`src/rtl/perceptron_train_seq.sv`:
```
// Training sequencer: replays a host-loaded sample memory into the perceptron
// epoch by epoch, counting mismatches until an error-free epoch or budget end.
module perceptron_train_seq #(
    parameter int NUM_SAMPLES = 8,
    parameter int IN_W        = 7,
    parameter int SETTLE      = 2,
    parameter int EPOCH_W     = 8
) (
    input  logic                           clk,
    input  logic                           reset,
    input  logic                           load_en,
    input  logic [$clog2(NUM_SAMPLES)-1:0] load_addr,
    input  logic [IN_W:0]                  load_data,
    input  logic [7:0]                     threshold_in,
    input  logic [EPOCH_W-1:0]             max_epochs,
    input  logic                           start,
    output logic [IN_W-1:0]                pcp_in,
    output logic                           pcp_exp_res,
    output logic [7:0]                     pcp_threshold,
    input  logic [1:0]                     pcp_result,
    output logic                           busy,
    output logic                           done,
    output logic                           converged,
    output logic [EPOCH_W-1:0]             epoch_cnt,
    output logic [7:0]                     err_cnt
);
    localparam int AW  = $clog2(NUM_SAMPLES);
    localparam int WCW = $clog2(SETTLE + 1);
    localparam logic [AW-1:0]  LAST_IDX  = AW'(NUM_SAMPLES - 1);
    localparam logic [WCW-1:0] WAIT_LAST = WCW'(SETTLE - 1);

    typedef enum logic [2:0] {
        IDLE, PRESENT, WAIT, CAPTURE, EPOCH_END, FIN
    } state_t;

    state_t               state;
    logic [IN_W:0]        mem [NUM_SAMPLES];
    logic [AW-1:0]        idx;
    logic [WCW-1:0]       wait_cnt;
    logic [EPOCH_W-1:0]   max_lat;
    logic [EPOCH_W-1:0]   epoch_inc;
    logic                 err_flag;
    logic                 unused_pred;

    // The prediction bit is not needed for training bookkeeping.
    assign unused_pred = pcp_result[0];
    assign epoch_inc   = epoch_cnt + 1'b1;

    // Memory has no reset so it can map to RAM and survive a mid-run reset.
    always_ff @(posedge clk) begin
        if (load_en && state == IDLE)
            mem[load_addr] <= load_data;
    end

    always_ff @(posedge clk or posedge reset) begin
        if (reset) begin
            state         <= IDLE;
            idx           <= '0;
            wait_cnt      <= '0;
            max_lat       <= '0;
            err_flag      <= 1'b0;
            pcp_in        <= '0;
            pcp_exp_res   <= 1'b0;
            pcp_threshold <= '0;
            busy          <= 1'b0;
            done          <= 1'b0;
            converged     <= 1'b0;
            epoch_cnt     <= '0;
            err_cnt       <= '0;
        end else begin
            done <= 1'b0;
            case (state)
                IDLE: begin
                    pcp_in      <= '0;
                    pcp_exp_res <= 1'b0;
                    if (start) begin
                        pcp_threshold <= threshold_in;
                        max_lat       <= max_epochs;
                        epoch_cnt     <= '0;
                        err_cnt       <= '0;
                        converged     <= 1'b0;
                        err_flag      <= 1'b0;
                        idx           <= '0;
                        if (max_epochs == '0) begin
                            state <= FIN;
                        end else begin
                            state <= PRESENT;
                            busy  <= 1'b1;
                        end
                    end
                end
                PRESENT: begin
                    {pcp_exp_res, pcp_in} <= mem[idx];
                    wait_cnt              <= '0;
                    state                 <= WAIT;
                end
                WAIT: begin
                    if (wait_cnt == WAIT_LAST)
                        state <= CAPTURE;
                    else
                        wait_cnt <= wait_cnt + 1'b1;
                end
                CAPTURE: begin
                    if (pcp_result[1]) begin
                        err_flag <= 1'b1;
                        if (err_cnt != 8'hFF)
                            err_cnt <= err_cnt + 1'b1;
                    end
                    if (idx == LAST_IDX) begin
                        state <= EPOCH_END;
                    end else begin
                        idx   <= idx + 1'b1;
                        state <= PRESENT;
                    end
                end
                EPOCH_END: begin
                    epoch_cnt <= epoch_inc;
                    if (!err_flag || epoch_inc == max_lat) begin
                        converged   <= !err_flag;
                        state       <= FIN;
                        busy        <= 1'b0;
                        pcp_in      <= '0;
                        pcp_exp_res <= 1'b0;
                    end else begin
                        err_flag <= 1'b0;
                        idx      <= '0;
                        state    <= PRESENT;
                    end
                end
                FIN: begin
                    done  <= 1'b1;
                    state <= IDLE;
                end
                default: state <= IDLE;
            endcase
        end
    end
endmodule

```
`config.mk`:
```
export PLATFORM = ihp-sg13g2
export DESIGN_NAME = perceptron_train_seq
export DESIGN_NICKNAME = d
export VERILOG_FILES = /design/src/rtl/perceptron_train_seq.sv
export SDC_FILE = /design/constraint.sdc
export NUM_CORES = 1
export LEC_CHECK = 0
export BUFFER_PORTS_ARGS = -buffer_cell sg13g2_buf_2
export CORE_MARGIN = 17
export CORE_UTILIZATION = 55
export CTS_BUF_LIST = sg13g2_buf_4
export CTS_CLUSTER_SIZE = 8
export DETAILED_ROUTE_END_ITERATION = 16
export PLACE_DENSITY = 0.78
export SYNTH_ARGS = -nofsm -noshare
export SYNTH_HDL_FRONTEND = slang
export SYNTH_SLANG_ARGS = --single-unit
```
`constraint.sdc`:
```
create_clock -name clk -period 2.34 [get_ports clk]
set_clock_uncertainty 0.1 [all_clocks]
set_input_delay 0.468 -clock clk [delete_from_list [all_inputs] [get_ports clk]]
set_output_delay 0.468 -clock clk [all_outputs]
set_load 0.03 [all_outputs]
```
==> reports/metrics.cfg, run 1 <==
[pwr]
clkPwrFrac_pct=18.5
report.power.total_uw=7160
switchingPower_uw=1710
power_frac_comb_pct=25.7
ir_worst_vdd_v=0.00955
cellLeakagePower_uw=0.461
powerDensity_mw_per_mm2=595
intPower_uw=5460
pwr-share-seq_pct=55.7
sw_frac_of_total_pct=23.8

[clocking]
clkLatencyLatePin_ps=370
clockRootBuffer=buf_4
cts_hold_buffers=0
clockBufferDepth=3
cts_made_buffers=49
clk_pin_slew_ps=40
cts_sinks=116
cts_max_level=5
cts_tree=built
cts_resized=0
cts_setup_buffers=0

[logic_synthesis]
synth_top_area_share_pct=54.6
synth_ff_type=dfrbpq_1
ys_ff_latch=116
synth_cell_types=31
syn-cell-area_mm2=0.0104
ys_top_cells_by_area=dfrbpq_1 55%, mux2_1 16%, mux4_1 5.9%
avgSynthCellArea_um2=21.2
synth.largest_area_cell=dfrbpq_1
yosys_warnings=1
synth.yosys.seq_area_share_pct=54.6
syn_inst=490

[sta]
grt_setup_unrepaired=false
fmax_ghz=0.535
drv_fanout=1
post-route-period-util_pct=79.8
setup-tns-final_ps=0
slew_headroom_pct=72.3
slew_violations=0
worst_slew_pin_slew_ps=695
setup_viol=0
hold_viol_final=0
holdWs_ps=187
fin_crit_ps=1870

[cells_and_area]
mostFrequentLayoutCell=dfrbpq_1
fin_nets=690
insertedDiodeCount=0
final_cell_mix=116 x dfrbpq_1, 90 x mux2_1, 67 x buf_2
area_growth_pct=15.7
layout-drive-gt1-share_pct=17.7

[floorplan]
die_w_um=172
placementRows=35
coreArea_mm2=0.0181
initial_core_util_pct=57.5
dieArea_mm2=0.0294
pin_count=68
die_y_um=172
nWellTaps=0

[global_route]
grt_max_degree=17
grt_pass1_wl_um=28300
antenna_found_initial=0
grt_pass1_vias=4157
grt_overflow=0
grt_usage_pct=8.43

[flow_run]
cap_viol_max_count=0

[worst_setup_path]
critPathSlowestCell=a221oi_1
path_max_fanout=8
crit_chain=buf_1, and3_1, and3_1, a22oi_1, a221oi_1, a21o_1, o21ai_1
worstSetupPathType=reg2reg
crit_family=compound AO/OA/AOI/OAI gates
critPathRequiredTime_ps=2490
cp_slowest_stage_delay_ps=340
start_kind=register
cp_common_cell=and3_1
endpoint_kind=register
crit_arrival_ps=2010
crit_buf_inv=1

[place]
place_congestion=0.470
io_buffer_count=66
dp_hpwl_um=13200

[drt]
first_pass_iters=4
avgRoutedWirePerCell_um=27.0
wl_um=18000
viasPerCell=6.02
remaining_drc_errors=0
routed-via-count=4016
final_antenna_net_count=0
drt_iter0_markers=257

[worst_hold_path]
holdCritPathClass=in2reg

[outcome]
run_status=finished, violations left
violations=max-fanout violations

-- Yosys cell counts (all sizes together) (5+ instances only) --
library cell,count
nand2,22
nand3,13
inv,22
a22oi,13
nor2b,16
o21ai,41
and3,5
a21o,6
buf,43
xnor2,9
nor3,5
nor2,17
mux2,90
and2,9
mux4,16
nand4,5
a21oi,26
nand2b,6
dfrbpq,116
-- routing by layer --
| layer | routed length, µm | GRT usage, % | vias up |
|---|---|---|---|
| Metal2 | 10100 | 22.0 | 1827 |
| Metal3 | 7540 | 12.7 | 73 |
| Metal5 | 0 | 0 | - |
| Metal1 | - | - | 2116 |
| Metal4 | 369 | 0.0616 | 0 |
-- logic make-up after synthesis --
| kind of cell | count (synthesis) | synth area share (%) |
|---|---|---|
| mux | 106 | 21.6 |
| flops | 116 | 54.6 |
| xor+xnor | 10 | 1.40 |
| simple gates | 104 | 8.88 |
| compound gates | 88 | 8.27 |
| buf+inv | 65 | 5.18 |
| other cells | 1 | 0.0698 |
-- stage by stage --
| stage | setup slack (ps) | std cells | utilization [%] | cell area (µm²) |
|---|---|---|---|---|
| 2_1_floorplan | 654 | 553 | - | 10900 |
| 3_3_place_gp | 567 | 606 | 62.2 | 11300 |
| 3_5_place_dp | 489 | 606 | 62.2 | 11300 |
| 4_1_cts | 480 | 667 | 66.5 | 12000 |
| 5_1_grt | 305 | 667 | 66.5 | 12000 |
| 6_report | 472 | 667 | 66.5 | 12000 |
-- final cells by class --
type | count | area, µm²
fillers | 798 | 6070
flip-flops and latches | 116 | 5680
multi-input cells | 308 | 4170
repair buffers | 96 | 818
clock buffers | 49 | 711
tie cells | 64 | 464
inverters | 22 | 120
clock inverters | 12 | 65.3
-- worst reg2reg max path: stages, from the launching register on --
cell and delay, ps:
dfrbpq_1 210, buf_1 140, and3_1 190, and3_1 250, a22oi_1 90, a221oi_1 340
a21o_1 310, o21ai_1 100
-- power groups by stage --
stage	combinational (µW)	clock (µW)	sequential, µW
finish	1840	1330	3990
global route	1990	1450	4060
CTS	1850	1340	4000
detailed placement	1830	0	4020
global placement	1770	0	3990
floorplan	1390	0	4000
-- worst paths after layout --
kind                                               start                      endpoint  slack (ps)  cells past startpoint
worst max-delay path            epoch_cnt[0]$_DFFE_PP0P_         pcp_in[1]$_DFFE_PP0P_         470                      7
worst min-delay path                     threshold_in[7]  pcp_threshold[7]$_DFFE_PP0P_         190                      2
worst max register to register  epoch_cnt[0]$_DFFE_PP0P_         pcp_in[1]$_DFFE_PP0P_         470                      7
worst min register to register          busy$_DFFE_PP0P_              busy$_DFFE_PP0P_         190                      2
max in group asynchronous                          reset                done$_DFF_PP0_        1260                      5
min in group asynchronous                          reset        max_lat[1]$_DFFE_PP0P_         290                      2
-- flip-flops by register name (all words and copies together), names as in the netlist, 2 cells and up --
| name | cells |
|---|---|
| idx | 3 |
| max_lat | 8 |
| wait_cnt | 2 |
| err_cnt | 8 |
| pcp_threshold | 8 |
| epoch_cnt | 8 |
| pcp_in | 7 |
| state | 3 |
| mem | 64 |
Power figures use the tool's default switching activity.
==> run 2, diff against run 1 <==
CORE_UTILIZATION = 54   (was 55)
PLACE_DENSITY = 0.8   (was 0.78)
clock period = 1.7 ns   (was 2.34 ns; I/O delays follow)
==> reports/metrics.cfg, run 2 (synthesis results as in run 1) <==
[sta]
setup_viol=0
grt_setup_unrepaired=false
post-route-period-util_pct=94.3
hold_viol_final=0
fin_crit_ps=1600
drv_fanout=1
slew_violations=0
fmax_ghz=0.624
slew_headroom_pct=86.4
setup-tns-final_ps=0
worst_slew_pin_slew_ps=341

[place]
io_buffer_count=66
place_congestion=0.473
dp_hpwl_um=13200

[cells_and_area]
largest-register=mem
fin_util_pct=64.9
area_growth_pct=17.3
insertedDiodeCount=0
mostFrequentLayoutCell=dfrbpq_1
final_cell_mix=116 x dfrbpq_1, 90 x mux2_1, 73 x buf_2
layout-drive-gt1-share_pct=19.0
largest_reg_flops=64
fillers=894
fin_nets=703

[drt]
routed-via-count=4145
wl_metal3_um=7730
remaining_drc_errors=0
wl_um=18400
first_pass_iters=4
dr_wl_metal4_um=532
avgRoutedWirePerCell_um=27.0
drt_iter0_markers=300
wl_metal2_um=10100
final_antenna_net_count=0
viasPerCell=6.10

[clocking]
cts_tree=built
clk_pin_slew_ps=40
cts_sinks=116
cts_made_buffers=49
clkLatencyLatePin_ps=380
cts_setup_buffers=0
clockBufferDepth=3
cts_hold_buffers=0
cts_resized=0
clockRootBuffer=buf_4
cts_max_level=5

[worst_setup_path]
cp_slowest_stage_delay_ps=290
crit_chain=and3_1, and3_2, a22oi_1, a221oi_1, a21o_1, o21ai_1
worstSetupPathType=reg2reg
crit_arrival_ps=1760
endpoint_kind=register
critPathRequiredTime_ps=1850
path_max_fanout=8
start_kind=register
r2r_cells=6
critPathSlowestCell=a21o_1

[pwr]
cellLeakagePower_uw=0.489
powerDensity_mw_per_mm2=816
ir_worst_vdd_v=0.00701

[global_route]
grt_overflow=0
grt_max_degree=17
antenna_found_initial=0
grt_pass1_wl_um=28900
grt_usage_pct=8.57
grt_pass1_vias=4322

[floorplan]
coreArea_mm2=0.0188
die_w_um=173
placementRows=36
die_y_um=173
pin_count=68
nWellTaps=0
dieArea_mm2=0.0299
initial_core_util_pct=55.3

[outcome]
run_status=finished, violations left
violations=max-fanout violations

[flow_run]
cap_viol_max_count=0

[worst_hold_path]
holdCritPathClass=in2reg
min_path_cells=2

-- run 2: metrics by stage --
stage / std cells / instance area [µm²] / worst slack, ps / hold slack (ps) / total power [µW]
2_1_floorplan: 553 / 10900 / 26.2 / 161 / 7420
4_1_cts: 680 / 12200 / 72.1 / 33.1 / 9980
3_3_place_gp: 619 / 11400 / 151 / 173 / 8000
5_1_grt: 680 / 12200 / 13.0 / 12.6 / 10400
6_report: 680 / 12200 / 96.6 / 50.8 / 9960
3_5_place_dp: 619 / 11400 / 93.9 / 174 / 8130
-- run 2: report_power, final --
| part | total (µW) | internal [µW] | switching, µW |
|---|---|---|---|
| combinational | 2650 | 1470 | 1180 |
| sequential | 5470 | 5050 | 413 |
| clock | 1840 | 1070 | 774 |
| total | 9960 | 7590 | 2370 |
-- run 2: layout make-up --
cell class	count	area [µm²]	area share, %
clock buffers	49	711	5.83
clock inverters	12	65.3	0.535
inverters	22	120	0.981
multi-input cells	308	4170	34.2
flip-flops and latches	116	5680	46.6
tie cells	64	464	3.81
repair buffers	109	989	8.10
-- run 2: final timing paths --
kind / endpoint / start / slack, ps
worst max-delay path: pcp_in[1]$_DFFE_PP0P_ / epoch_cnt[2]$_DFFE_PP0P_ / 100
worst min-delay path: pcp_threshold[1]$_DFFE_PP0P_ / threshold_in[1] / 50
worst max register to register: pcp_in[1]$_DFFE_PP0P_ / epoch_cnt[2]$_DFFE_PP0P_ / 100
worst min register to register: busy$_DFFE_PP0P_ / busy$_DFFE_PP0P_ / 190
max in group asynchronous: err_cnt[2]$_DFFE_PP0P_ / reset / 880
min in group asynchronous: idx[2]$_DFFE_PP0P_ / reset / 170
-- run 2: layer usage --
metal / vias to the layer above / share of wire, % / GRT usage, %
Metal1: 2144 / - / -
Metal2: 1896 / 55 / 22.9
Metal3: 105 / 42 / 12.5
Metal4: 0 / 2.9 / 0.0614
Metal5: - / 0 / 0
-- run 2: worst max-delay path, delay by kind of cell (launching register included) --
kind               cells  cell delay (ps)
AOI/OAI and AO/OA      4              690
and+or+nand+nor        2              450
DFF                    1              250
==> run 3, diff against run 2 <==
CORE_ASPECT_RATIO = 2   (was not set)
==> reports/metrics.cfg, run 3 (synthesis results as in run 1) <==
[flow_run]
cap_viol_max_count=0

[floorplan]
placementRows=51
die_w_um=132
dieArea_mm2=0.0304
initial_core_util_pct=55.4
die_y_um=230
pin_count=68
coreArea_mm2=0.0188
nWellTaps=0

[place]
dp_hpwl_um=14400
io_buffer_count=66
place_congestion=0.478

[sta]
post-route-period-util_pct=94.8
setup_viol=0
hold_viol_final=0
setup-tns-final_ps=0
holdWs_ps=53.3
slew_headroom_pct=85.3
worst_slew_pin_slew_ps=369
slew_violations=0
fmax_ghz=0.621
drv_fanout=1
grt_setup_unrepaired=false
fin_crit_ps=1610

[pwr]
sw_frac_of_total_pct=24.0
cellLeakagePower_uw=0.487
switchingPower_uw=2390
ir_worst_vdd_v=0.00553
powerDensity_mw_per_mm2=815
report.power.total_uw=9960
intPower_uw=7570
power_frac_comb_pct=26.2
clkPwrFrac_pct=18.7
pwr-share-seq_pct=55.1

[clocking]
cts_tree=built
cts_sinks=116
clkLatencyLatePin_ps=390
cts_made_buffers=49
clockBufferDepth=3
clockRootBuffer=buf_4
cts_hold_buffers=0
clk_pin_slew_ps=40
cts_setup_buffers=0
cts_max_level=5
cts_resized=0

[worst_setup_path]
worstSetupPathType=reg2reg
critPathSlowestCell=dfrbpq_1
cp_common_cell=buf_2
crit_arrival_ps=1780
cp_slowest_stage_delay_ps=220
critPathRequiredTime_ps=1860
crit_chain=nor3_1, buf_2, and2_1, nor2b_1, and3_1, buf_2, mux2_1
endpoint_kind=register
path_max_fanout=8
rrSetupSlack_ps=90
start_kind=register

[cells_and_area]
layout-drive-gt1-share_pct=19.5
area_growth_pct=17.6
final_cell_mix=116 x dfrbpq_1, 90 x mux2_1, 81 x buf_2
largest-register=mem
insertedDiodeCount=0
mostFrequentLayoutCell=dfrbpq_1
fin_nets=709
fin_util_pct=65.1
largest_reg_flops=64

[global_route]
grt_overflow=0
grt_usage_pct=9.04
grt_pass1_wl_um=30300
grt_max_degree=17
antenna_found_initial=0
grt_pass1_vias=4335

[drt]
avgRoutedWirePerCell_um=27.7
wl_um=19000
final_antenna_net_count=0
viasPerCell=6.21
drt_iter0_markers=289
remaining_drc_errors=0
first_pass_iters=4
routed-via-count=4258

[outcome]
violations=max-fanout violations
run_status=finished, violations left

[worst_hold_path]
holdCritPathClass=in2reg

[run 3: layout make-up]
| cell class | instances | area, µm² |
|---|---|---|
| Multi-Input combinational cell | 308 | 4170 |
| Sequential cell | 116 | 5680 |
| Tie cell | 64 | 464 |
| Timing Repair Buffer | 115 | 1010 |
| Inverter | 22 | 120 |
| Clock inverter | 12 | 65.3 |
| Fill cell | 874 | 6560 |
| Clock buffer | 49 | 711 |
[run 3: worst paths after layout]
check,start,end,cells past startpoint
max,state[0]$_DFFE_PP0P_,mem[6][3]$_DFFE_PP_,7
min,threshold_in[2],pcp_threshold[2]$_DFFE_PP0P_,2
max reg2reg,state[0]$_DFFE_PP0P_,mem[6][3]$_DFFE_PP_,7
min reg2reg,wait_cnt[1]$_DFFE_PP0P_,wait_cnt[1]$_DFFE_PP0P_,2
max in group asynchronous,reset,pcp_in[6]$_DFFE_PP0P_,4
min in group asynchronous,reset,pcp_threshold[6]$_DFFE_PP0P_,2
[run 3: stage by stage]
step / cell area (µm²) / setup WS [ps] / std cells
after CTS: 12200 / 86.5 / 686
after global routing: 12200 / 8.64 / 686
final: 12200 / 89.1 / 686
after global placement: 11500 / 169 / 625
after floorplan: 10900 / 26.2 / 553
after detailed placement: 11500 / 88.4 / 625
[run 3: worst max-delay path, delay by kind of cell, from the launching register on]
family / cells / cell delay [ps]
buffers and inverters: 2 / 310
flip-flops: 1 / 220
multiplexers: 1 / 200
AND/OR/NAND/NOR: 4 / 660
[run 3: power by group through the flow]
stage	Sequential (µW)	Combinational (µW)	Clock (µW)
final	5490	2610	1860
after global routing	5570	2840	2020
after CTS	5500	2630	1860
after detailed placement	5540	2610	0
after global placement	5480	2540	0
after floorplan	5510	1910	0
[run 3: routing by layer]
layer / wire [µm] / up-vias / global-route usage, %
Metal1: - / 2163 / -
Metal4: 826 / 0 / 0.312
Metal2: 11200 / 1978 / 26.6
Metal5: 0 / - / 0
Metal3: 7020 / 117 / 11.3
